[config.mk]
export PLATFORM = ihp-sg13g2
export DESIGN_NAME = move_timing_scheduler
export DESIGN_NICKNAME = d
export VERILOG_FILES = /design/src/rtl/motion_sched_pkg.sv /design/src/rtl/move_timing_scheduler_watchdog.sv /design/src/rtl/move_timing_scheduler.sv
export SDC_FILE = /design/constraint.sdc
export NUM_CORES = 1
export LEC_CHECK = 0
export BUFFER_PORTS_ARGS = -buffer_cell sg13g2_buf_2
export CAP_MARGIN = 30
export CELL_PAD_IN_SITES_DETAIL_PLACEMENT = 1
export CELL_PAD_IN_SITES_GLOBAL_PLACEMENT = 2
export CORE_MARGIN = 20
export CORE_UTILIZATION = 36
export CTS_BUF_LIST = sg13g2_buf_8
export DETAILED_ROUTE_END_ITERATION = 8
export PLACE_DENSITY_LB_ADDON = 0.15
export SLEW_MARGIN = 20
export SYNTH_ARGS = -nofsm -noshare
export SYNTH_HDL_FRONTEND = slang
export SYNTH_SLANG_ARGS = --single-unit
[constraint.sdc]
create_clock -name clk -period 3.2 [get_ports clk]
set_clock_uncertainty 0.05 [all_clocks]
set_input_delay 0.16 -clock clk [delete_from_list [all_inputs] [get_ports clk]]
set_output_delay 0.16 -clock clk [all_outputs]
set_load 0.01 [all_outputs]
[src/rtl/motion_sched_pkg.sv]
// Shared types and constants for the move timing scheduler: axis/phase counts,
// FSM state encoding and the packed per-phase timing vector.
package motion_sched_pkg;

  localparam int AXES     = 4;
  localparam int PHASES   = 4;
  localparam int TIMING_W = 64;

  localparam int AX_A = 0;
  localparam int AX_B = 1;
  localparam int AX_Z = 2;
  localparam int AX_E = 3;

  localparam logic [AXES-1:0] ALL_AXES_DONE = '1;

  typedef enum logic [1:0] {
    IDLE = 2'd0,
    CALC = 2'd1,
    MAX  = 2'd2,
    HOLD = 2'd3
  } sched_state_t;

  // Element [i] is phase i.
  typedef logic [PHASES-1:0][TIMING_W-1:0] timing_vec_t;

endpackage

[src/rtl/move_timing_scheduler_watchdog.sv]
// Wait-phase watchdog: counts cycles while enabled, restarts on clear, and
// flags expiry once the count reaches LIMIT-1.
module sched_watchdog #(
  parameter int LIMIT = 1_000_000
) (
  input  logic clk,
  input  logic rst_n,
  input  logic clear,
  input  logic enable,
  output logic expired
);

  localparam int CNT_W = (LIMIT > 2) ? $clog2(LIMIT) : 1;

  logic [CNT_W-1:0] cnt_q;

  assign expired = enable && (cnt_q == CNT_W'(LIMIT - 1));

  always_ff @(posedge clk or negedge rst_n) begin
    if (!rst_n) begin
      cnt_q <= '0;
    end else if (clear) begin
      cnt_q <= '0;
    end else if (enable && !expired) begin
      cnt_q <= cnt_q + 1'b1;
    end
  end

endmodule

[src/rtl/move_timing_scheduler.sv]
// Sequences one motion segment: axis calculators -> max-timing unit -> step stage.
// Optional per-phase watchdog enabled by defining SCHED_TIMEOUT_EN.
module move_timing_scheduler
  import motion_sched_pkg::*;
#(
  parameter int TIMEOUT_CYCLES = 1_000_000,
  parameter int ID_W           = 8
) (
  input  logic                clk,
  input  logic                reset,
  input  logic                cmd_valid,
  output logic                cmd_ready,
  input  logic [ID_W-1:0]     cmd_id,
  output logic                calc_start,
  input  logic [AXES-1:0]     calc_done,
  output logic                max_start,
  input  logic                max_finish,
  input  timing_vec_t         max_timing,
  output logic                seg_valid,
  input  logic                seg_ready,
  output timing_vec_t         seg_timing,
  output logic [TIMING_W-1:0] seg_total,
  output logic [ID_W-1:0]     seg_id,
  output logic                busy,
  output logic                timeout_err
);

  if (TIMEOUT_CYCLES < 2) begin : g_bad_cfg
    $error("TIMEOUT_CYCLES must be at least 2");
  end

  // Sum in two extra bits so four full-scale phases cannot wrap before clamping.
  function automatic logic [TIMING_W-1:0] sat_total(input timing_vec_t t);
    logic [TIMING_W+1:0] acc;
    acc = '0;
    for (int i = 0; i < PHASES; i++) begin
      acc = acc + {2'b00, t[i]};
    end
    sat_total = (|acc[TIMING_W+1:TIMING_W]) ? '1 : acc[TIMING_W-1:0];
  endfunction

  sched_state_t          state_q;
  logic [AXES-1:0]       mask_q, mask_d;
  logic                  cmd_ready_q, calc_start_q, max_start_q;
  logic                  seg_valid_q, busy_q;
  timing_vec_t           seg_timing_q;
  logic [TIMING_W-1:0]   seg_total_q;
  logic [ID_W-1:0]       seg_id_q;
  logic                  cmd_fire, calc_complete, wd_expire;

  // Done bits seen in the calc_start cycle belong to a previous move.
  assign mask_d        = calc_start_q ? mask_q : (mask_q | calc_done);
  assign cmd_fire      = (state_q == IDLE) && cmd_valid && cmd_ready_q;
  assign calc_complete = (state_q == CALC) && (mask_d == ALL_AXES_DONE);

`ifdef SCHED_TIMEOUT_EN
  logic timeout_q;
  logic wd_clear, wd_en;

  assign wd_clear = cmd_fire || calc_complete;
  assign wd_en    = (state_q == CALC) || (state_q == MAX);

  sched_watchdog #(
    .LIMIT (TIMEOUT_CYCLES)
  ) u_watchdog (
    .clk     (clk),
    .rst_n   (reset),
    .clear   (wd_clear),
    .enable  (wd_en),
    .expired (wd_expire)
  );

  assign timeout_err = timeout_q;
`else
  assign wd_expire   = 1'b0;
  assign timeout_err = 1'b0;
`endif

  always_ff @(posedge clk or negedge reset) begin
    if (!reset) begin
      state_q      <= IDLE;
      mask_q       <= '0;
      cmd_ready_q  <= 1'b0;
      calc_start_q <= 1'b0;
      max_start_q  <= 1'b0;
      seg_valid_q  <= 1'b0;
      busy_q       <= 1'b0;
      seg_timing_q <= '0;
      seg_total_q  <= '0;
      seg_id_q     <= '0;
`ifdef SCHED_TIMEOUT_EN
      timeout_q    <= 1'b0;
`endif
    end else begin
      calc_start_q <= 1'b0;
      max_start_q  <= 1'b0;
      case (state_q)
        IDLE: begin
          cmd_ready_q <= 1'b1;
          if (cmd_fire) begin
            seg_id_q     <= cmd_id;
            mask_q       <= '0;
            calc_start_q <= 1'b1;
            cmd_ready_q  <= 1'b0;
            busy_q       <= 1'b1;
            state_q      <= CALC;
`ifdef SCHED_TIMEOUT_EN
            timeout_q    <= 1'b0;
`endif
          end
        end
        CALC: begin
          mask_q <= mask_d;
          if (calc_complete) begin
            max_start_q <= 1'b1;
            state_q     <= MAX;
          end else if (wd_expire) begin
            busy_q      <= 1'b0;
            cmd_ready_q <= 1'b1;
            state_q     <= IDLE;
`ifdef SCHED_TIMEOUT_EN
            timeout_q   <= 1'b1;
`endif
          end
        end
        MAX: begin
          if (max_finish) begin
            seg_timing_q <= max_timing;
            seg_total_q  <= sat_total(max_timing);
            seg_valid_q  <= 1'b1;
            state_q      <= HOLD;
          end else if (wd_expire) begin
            busy_q      <= 1'b0;
            cmd_ready_q <= 1'b1;
            state_q     <= IDLE;
`ifdef SCHED_TIMEOUT_EN
            timeout_q   <= 1'b1;
`endif
          end
        end
        HOLD: begin
          if (seg_ready) begin
            seg_valid_q <= 1'b0;
            busy_q      <= 1'b0;
            cmd_ready_q <= 1'b1;
            state_q     <= IDLE;
          end
        end
        default: state_q <= IDLE;
      endcase
    end
  end

  assign cmd_ready  = cmd_ready_q;
  assign calc_start = calc_start_q;
  assign max_start  = max_start_q;
  assign seg_valid  = seg_valid_q;
  assign seg_timing = seg_timing_q;
  assign seg_total  = seg_total_q;
  assign seg_id     = seg_id_q;
  assign busy       = busy_q;

endmodule

==> flow_metrics.tcl, run 1 <==
set metrics [dict create \
    status "completed" \
    worst_hold_slack_ns 0.08286 \
    final_cell_mix "buf_2, dfrbpq_1, mux2_1, dlygate4sd3_1, nor2_1" \
    power.density_nw_per_um2 361.4 \
    netlist_area_um2 40750 \
    place_inst 3086 \
    synth_top_area_share_pct 40.75 \
    drv_slew 0 \
    dr_wl_metal3_um 52540 \
    ys_warn_count 1 \
    maxSlewHeadroom_pct 86.21 \
    overflow 0 \
    top_level_ports 607 \
    ys_ff_latch 339 \
    synth_flop_cell "dfrbpq_1" \
    drc_errors 0 \
    grt_pass1_wl_um 168700 \
    seq_area_frac_synth_pct 40.75 \
    syn_inst 2591 \
    start_kind "input port" \
    gp_congestion 0.6177 \
    port-buffer-count 605 \
    drv_fanout 0 \
    setup_violations 0 \
    routed-via-count 20770 \
    fin_ws_ns 0.1269 \
    design_area_um2 51810 \
    wl_metal4_um 1281 \
    drt-initial-drc-count 666 \
    die_y_um 376.5 \
    crit_path_end_kind "register" \
    synthXorXnorAreaFrac_pct 11.72 \
    final_common_cell "buf_2" \
    row_count 88 \
    wl_metal2_um 61470 \
    n_antenna_cell 0 \
    nWellTaps 0 \
    synthDistinctLibCells 34 \
    synth-compound-area-share_pct 13.69 \
    hold_violations 0 \
    synth_area_leader_cell "dfrbpq_1" \
    synth.area.mux_share_pct 11.94 \
    crit_arrival_ns 3.22 \
    first_global_vias 22400 \
    grt_max_degree 9 \
    vias_per_cell 5.949 \
    required_ns 3.35 \
    dpl_cell_area_um2 45330 \
    fin_nets 3759 \
    worst_ir_drop_vdd_uv 5878 \
    clk_pin_slew_worst_paths_ns 0.04 \
    post-place-ws_ns -0.1576 \
    final_cells 3491 \
    die_w_um 376.5 \
    cts.sinks 339 \
    wire_per_inst_um 33.03 \
    cts_tree "built" \
    firstDrtPassIters 5 \
    max_freq_mhz 325.4 \
    yosys.area_share.simple_pct 15.34 \
    core-area_um2 111800 \
    syn_area_per_cell_um2 15.73 \
    clockBufferDepth 3 \
    hpwlAfterDp_um 91940 \
    crit_fanout 7 \
    worstMarginPinSlew_ns 0.3458 \
    final_antenna_net_count 0 \
    track_usage_pct 10.14 \
    syn_to_final_growth_pct 27.15 \
    cts_max_level 3 \
    drive_above_1_share_pct 20.88 \
    path_class "input port to register" \
    clk_latency_ns 0.32 \
    antenna_found_initial 0 \
    fin_crit_sh_pct 96.04 \
    synthTopCellsByArea "dfrbpq_1, mux2_1, xnor2_1" \
    synth_comb_area_leader "simple AND/OR/NAND/NOR gates" \
    ctsRootBufferMaster "buf_8" \
    syn_nets 2864 \
    numCtsBuffers 52 \
    leakagePower_uw 3.790 \
    fin_crit_ns 3.073 \
    hold_class "input port to register" \
    max_cap_viol_count 0 \
    totalWireLength_um 115300 \
    start_util_pct 36.46 \
    die_area_um2 141700 \
]
-- report_power, final --
group / internal, uW / total, uW / switching [uW]
combinational: 3430 / 7010 / 3580
sequential: 8450 / 9220 / 762
clock: 1340 / 2490 / 1160
total: 13200 / 18700 / 5500
-- path summary, 6_finish.rpt --
kind | startpoint | end | slack [ns] | depth (start not counted)
min reg2reg | seg_valid | seg_valid | 0.25 | 2
min | max_timing[192] | seg_timing[192] | 0.08 | 2
max in group asynchronous | reset | seg_total[35] | 1.93 | 5
max | max_timing[76] | seg_total[59] | 0.13 | 23
max reg2reg | state_q[1] | seg_timing[129] | 1.18 | 8
min in group asynchronous | reset | seg_timing[58] | 0.24 | 2
-- what timing repair did --
action | in CTS | in global routing
setup buffers | 0 | 80
endpoints found under the setup margin | 0 | 64
gates resized for setup | 0 | 33
endpoints found under the hold margin | 267 | 0
hold buffers | 266 | 0
-- through the flow --
stage	utilization, %	power [uW]	setup TNS (ns)
global route	46.36	19730	-0.03667
detailed placement	40.56	15930	-6.541
finish	46.36	18720	0
global placement	40.56	15780	-0.4567
CTS	45.67	18640	0
floorplan	-	12850	0
-- layout make-up --
class	instances	area [um2]
Fill cell	7635	59950
Multi-Input combinational cell	1899	21610
Sequential cell	339	16610
Timing Repair Buffer	1130	11880
Clock buffer	58	1368
Inverter	63	342.9
Clock inverter	1	7.258
Tie cell	1	7.258
-- state kept, by name (all words and copies together), names as in the netlist --
name        flops
seg_id          8
seg_timing    256
cmd_ready       1
busy            1
seg_total      64
mask_q          4
max_start       1
seg_valid       1
state_q         2
calc_start      1
-- cells in the mapped netlist, drive strengths merged, types with 40 or more instances --
| cell | n |
|---|---|
| a21o | 60 |
| a21oi | 237 |
| a221oi | 42 |
| a22oi | 40 |
| and2 | 63 |
| buf | 289 |
| dfrbpq | 339 |
| inv | 63 |
| mux2 | 268 |
| nand2 | 168 |
| nand3 | 42 |
| nor2 | 267 |
| o21ai | 177 |
| or2 | 48 |
| xnor2 | 249 |
| xor2 | 80 |
-- cell families after synthesis --
logic type | count (synthesis)
AND/OR/NAND/NOR | 746
XOR/XNOR | 329
buffers and inverters | 352
AO/OA/AOI/OAI | 556
flip-flops | 339
multiplexers | 268
other | 1
-- worst max-delay path: stages --
cell and delay (ns):
dlygate4sd3_1 0.34, buf_2 0.12, o21ai_1 0.11, a221oi_1 0.21, buf_1 0.13, xor2_1 0.12, nand4_1 0.16, a221oi_1 0.17
buf_2 0.12, a21oi_2 0.07, nor2_2 0.12, nor3_1 0.06, a221oi_1 0.27, buf_8 0.16, a221oi_1 0.07, buf_2 0.11
o21ai_1 0.05, nand2_2 0.09, a21o_1 0.15, a21oi_2 0.10, or2_1 0.10, or2_1 0.09, and4_1 0.15
-- per-layer routing --
layer / up-vias / GRT usage, % / part of all wire [%]
Metal2: 9773 / 24.17 / 53
Metal3: 200 / 17.05 / 46
Metal1: 10790 / - / -
Metal5: - / 0 / 0.022
Metal4: 2 / 0 / 1.1
(Power assumes the default switching activity.)
==> inputs of run 2 (changes only) <==
- BUFFER_PORTS_ARGS: -buffer_cell sg13g2_buf_2 -> unset
- CORE_UTILIZATION: 36 -> 41
- DONT_BUFFER_PORTS: unset -> 1
- PLACE_DENSITY_LB_ADDON: 0.15 -> 0.1
- SYNTH_HIERARCHICAL: unset -> 1
==> flow_metrics.tcl, run 2 <==
set metrics [dict create \
    leakagePower_uw 3.347 \
    drt-initial-drc-count 786 \
    row_count 82 \
    hold_violations 8 \
    grt_max_degree 337 \
    cts_max_level 3 \
    power.density_nw_per_um2 376.6 \
    pwr-share-clk_pct 14.8 \
    synth_flop_cell "dfrbpq_1" \
    first_global_vias 19560 \
    crit_arrival_ns 2.96 \
    drc_errors 0 \
    wire_per_inst_um 39.58 \
    core-area_um2 97600 \
    worstMarginPinSlew_ns 0.4616 \
    n_antenna_cell 0 \
    wl_metal4_um 613 \
    synth_most_common_cell "dfrbpq_1" \
    drive_above_1_share_pct 2.898 \
    final_common_cell "dfrbpq_1" \
    rsz0062_at_grt "false" \
    gp_congestion 0.6371 \
    max_cap_viol_count 0 \
    track_usage_pct 10.79 \
    maxSlewHeadroom_pct 81.59 \
    seqPwrFrac_pct 60.4 \
    fin_crit_ns 2.810 \
    numCtsBuffers 53 \
    combPwrFrac_pct 24.8 \
    syn_to_final_growth_pct 10.73 \
    max_freq_mhz 355.8 \
    synth_common_cells "dfrbpq_1, mux2_1, nor2_1, buf_1, xnor2_1" \
    dr_wl_metal3_um 55120 \
    wl_metal2_um 51940 \
    seq_area_frac_synth_pct 40.75 \
    die_w_um 355.3 \
    syn_nets 2864 \
    drv_slew 0 \
    worst_ir_drop_vdd_uv 9594 \
    postCtsResizedCells 0 \
    largest_reg_flops 256 \
    crit_fanout 8 \
    firstDrtPassIters 5 \
    cts_tree "built" \
    nWellTaps 0 \
    worst_hold_slack_ns -0.07498 \
    start_util_pct 41.75 \
    final_antenna_net_count 0 \
    power.total_uw 16990 \
    synthDistinctLibCells 34 \
    netlist_area_um2 40750 \
    required_ns 3.35 \
    die_area_um2 126200 \
    overflow 0 \
    clk_pin_slew_worst_paths_ns 0.03 \
    ys_warn_count 3 \
    path_class "input port to register" \
    synth_top_area_share_pct 40.75 \
    ys_ff_latch 339 \
    totalWireLength_um 107900 \
    start_kind "input port" \
    final_cell_mix "dfrbpq_1, dlygate4sd3_1, nor2_1, mux2_1, xnor2_1" \
    port-buffer-count 0 \
    fin_nets 2992 \
    synthTopCellsByArea "dfrbpq_1, mux2_1, xnor2_1" \
    intPower_uw 12040 \
    violations "hold timing" \
    die_y_um 355.3 \
    syn_area_per_cell_um2 15.73 \
    clockBufferDepth 3 \
    dpl_cell_area_um2 39250 \
    crit_path_end_kind "register" \
    design_area_um2 45120 \
    fin_crit_sh_pct 87.83 \
    setup_violations 0 \
    drv_fanout 0 \
    vias_per_cell 6.676 \
    synth_area_leader_cell "dfrbpq_1" \
    hold_class "input port to async pin" \
    grt_pass1_wl_um 157100 \
    final_cells 2726 \
    clk_latency_ns 0.33 \
    hpwlAfterDp_um 80770 \
    tns_ns 0 \
    swShare_pct 29.15 \
    routed-via-count 18200 \
    top_level_ports 607 \
    ctsRootBufferMaster "buf_8" \
    antenna_found_initial 0 \
    place_inst 2390 \
    status "finished, violations left" \
    syn_inst 2591 \
    cts.sinks 339 \
    p_switching_uw 4954 \
]
-- run 2: cell counts after synthesis --
No cell type changed its count.
-- run 2: layer usage --
metal | part of all wire, % | track usage (%) | vias up
Metal5 | 0.21 | 0.05371 | -
Metal4 | 0.57 | 0.03328 | 10
Metal3 | 51 | 20.09 | 151
Metal2 | 48 | 23.19 | 8807
Metal1 | - | - | 9232
-- run 2: final timing paths --
kind / from / end / slack [ns] / cells after the start
setup reg to reg: state_q[1] / seg_timing[132] / 1.09 / 8
max in group asynchronous: reset / cmd_ready / 2.70 / 1
setup / recovery: max_timing[1] / seg_total[43] / 0.39 / 18
hold reg to reg: mask_q[3] / mask_q[3] / 0.27 / 2
min in group clk: max_timing[128] / seg_total[0] / 0.06 / 3
hold / removal: reset / seg_id[7] / -0.07 / 0
-- run 2: cell families (layout without fill, tap and decap cells) --
logic type / count (synthesis) / after routing / synth area share [%]
and+or+nand+nor: 746 / 746 / 15.34
DFF: 339 / 339 / 40.75
buffers and inverters: 352 / 487 / 6.536
muxes: 268 / 268 / 11.94
other: 1 / 1 / 0.01781
AOI/OAI and AO/OA: 556 / 556 / 13.69
xor gates and xnor gates: 329 / 329 / 11.72
-- run 2: layout make-up --
class	count	area, um2
Multi-Input combinational cell	1899	21470
Tie cell	1	7.258
Clock buffer	58	1368
Inverter	63	342.9
Clock inverter	4	30.84
Timing Repair Buffer	362	5294
Sequential cell	339	16610
Fill cell	6419	52480
-- run 2: what timing repair did --
action	4_1_cts	5_1_grt
endpoints found under the hold margin	280	1
setup buffers	0	0
hold buffers	273	1
-- run 2: stage by stage --
| stage | util, % | setup slack, ns |
|---|---|---|
| after floorplan | - | 0.2844 |
| after global placement | 40.22 | 0.06648 |
| after detailed placement | 40.22 | -0.05913 |
| after CTS | 46.22 | 0.3148 |
| after global routing | 46.23 | 0.07969 |
| final | 46.23 | 0.3896 |
-- run 2: critical path: stages --
cell and delay [ns]:
xor2_1 0.19, xor2_1 0.13, a21oi_2 0.15, nand2_1 0.17, a221oi_1 0.26, a21o_2 0.19
a221oi_1 0.10, a21o_1 0.19, a221oi_1 0.27, nor2b_2 0.13, o21ai_1 0.17, o21ai_1 0.15
a21o_1 0.15, a21oi_2 0.12, buf_4 0.16, buf_8 0.09, buf_4 0.10, a21oi_1 0.06
-- run 2: power by group through the flow --
stage               sequential, uW  combinational, uW  clock [uW]
floorplan                     9460               3400           0
global placement             10300               3840           0
detailed placement           10300               3970           0
CTS                          10300               4170        2510
global route                 10500               4660        2690
finish                       10300               4210        2510
==> inputs of run 3 (changes only) <==
- CTS_BUF_LIST: sg13g2_buf_8 -> unset
- CTS_CLUSTER_SIZE: unset -> 4
==> flow_metrics.tcl, run 3 (synthesized netlist as in run 2, its figures left out) <==
set metrics [dict create \
    status "finished, violations left" \
    violations "hold timing, fanout limit" \
    die_area_um2 126200 \
    syn_to_final_growth_pct 19.89 \
    cts.sinks 339 \
    max_freq_mhz 354.9 \
    clk_latency_ns 0.34 \
    cts_max_level 4 \
    drv_fanout 1 \
    drive_above_1_share_pct 4.750 \
    grt_pass1_wl_um 163900 \
    hold_class "input port to async pin" \
    crit_chain "xor2_1 > xnor2_1 > mux2_2 > o21ai_1 > a22oi_1 > a21o_2 > a221oi_1 > a21o_1 > a221oi_1 > buf_2 > nor2b_2 > o21ai_1 > o21ai_1 > a21o_1 > a21oi_2 > buf_4 > buf_8 > buf_4 > a21oi_1" \
    design_area_um2 48860 \
    numCtsBuffers 102 \
    gr-usage-metal3_pct 20.64 \
    firstDrtPassIters 5 \
    worst_hold_slack_ns -0.06680 \
    wire_per_inst_um 40.67 \
    path_class "input port to register" \
    crit_fanout 8 \
    vias_per_cell 6.688 \
    required_ns 3.36 \
    overflow 0 \
    crit_path_end_kind "register" \
    dpl_cell_area_um2 39250 \
    totalWireLength_um 113000 \
    final_cell_mix "dfrbpq_1, dlygate4sd3_1, nor2_1, mux2_1, xnor2_1" \
    critPathMaxStageDelay_ns 0.23 \
    first_global_vias 19940 \
    max_cap_viol_count 0 \
    antenna_found_initial 0 \
    worstSetupStartpoint "max_timing[1]" \
    final_antenna_net_count 0 \
    rsz0062_at_grt "false" \
    core-area_um2 97600 \
    grt_busiest_layer "Metal2" \
    cpMostUsedCell "o21ai_1" \
    drv_slew 0 \
    post-place-ws_ns -0.05913 \
    fin_crit_ns 2.817 \
    die_y_um 355.3 \
    fin_nets 3042 \
    crit_slowest_cell "xor2_1" \
    n_antenna_cell 0 \
    power.density_nw_per_um2 442.4 \
    drc_errors 0 \
    routed-via-count 18590 \
    fin_ws_ns 0.3827 \
    ctsRootBufferMaster "buf_16" \
    post-route-util_pct 50.06 \
    worstMarginPinSlew_ns 0.4389 \
    reg2reg_from "state_q[1]" \
    nWellTaps 0 \
    drt-initial-drc-count 840 \
    place_inst 2390 \
    r2r_cells 8 \
    leakagePower_uw 3.215 \
    die_w_um 355.3 \
    gp_congestion 0.6371 \
    worst_ir_drop_vdd_uv 5190 \
    hold_violations 27 \
    maxSlewHeadroom_pct 82.49 \
    use_metal2_pct 25.17 \
    hpwlAfterDp_um 80770 \
    top_level_ports 607 \
    fin_crit_sh_pct 88.04 \
    use_metal4_pct 0.02995 \
    row_count 82 \
    port-buffer-count 0 \
    setup_violations 0 \
    crit_arrival_ns 2.97 \
    track_usage_pct 11.38 \
    clk_pin_slew_worst_paths_ns 0.02 \
    cts_tree "built" \
    final_cells 2779 \
    grt_max_degree 336 \
    largest_reg_flops 256 \
    final_common_cell "dfrbpq_1" \
    start_util_pct 41.75 \
    clockBufferDepth 3 \
    start_kind "input port" \
]
-- run 3: layout make-up --
cell class / count / area, um2
Clock buffer: 113 / 5126
Tie cell: 1 / 7.258
Fill cell: 6190 / 48740
Sequential cell: 339 / 16610
Multi-Input combinational cell: 1899 / 21470
Clock inverter: 1 / 5.443
Inverter: 63 / 342.9
Timing Repair Buffer: 363 / 5294
-- run 3: what timing repair did --
item,in CTS,in global routing
resized for setup,0,0
setup buffers,0,2
hold endpoints to repair,282,0
endpoints found under the setup margin,0,1
hold buffers,273,0
-- run 3: final timing paths --
check / end / slack (ns)
min in group clk: seg_total[1] / 0.08
setup reg to reg: seg_timing[69] / 1.07
hold reg to reg: mask_q[1] / 0.27
max in group asynchronous: calc_start / 2.69
hold / removal: seg_id[6] / -0.07
setup / recovery: seg_total[27] / 0.38
-- run 3: metal layers --
layer	wire length [um]	part of all wire, %
Metal3	56700	50
Metal4	902	0.80
Metal5	138	0.12
Metal2	55270	49
-- run 3: critical path: cells and delay by family --
kind | cells | cell delay, ns
XOR/XNOR | 2 | 0.41
buffers and inverters | 4 | 0.40
multiplexers | 1 | 0.22
AO/OA/AOI/OAI | 11 | 1.66
AND/OR/NAND/NOR | 1 | 0.11
-- run 3: through the flow --
step	hold WS (ns)	total power (uW)	TNS, ns
5_1_grt	0.05752	22510	0
2_1_floorplan	0.2070	12850	0
3_3_place_gp	0.2394	14130	0
4_1_cts	0.01607	21470	0
6_report	-0.06680	21610	0
3_5_place_dp	0.2422	14230	-1.485
-- run 3: where the power goes --
group | switching (uW) | total, uW | internal (uW)
Combinational | 2040 | 4260 | 2220
Sequential | 1830 | 10300 | 8500
Clock | 1920 | 7020 | 5100
Total | 5790 | 21600 | 15800
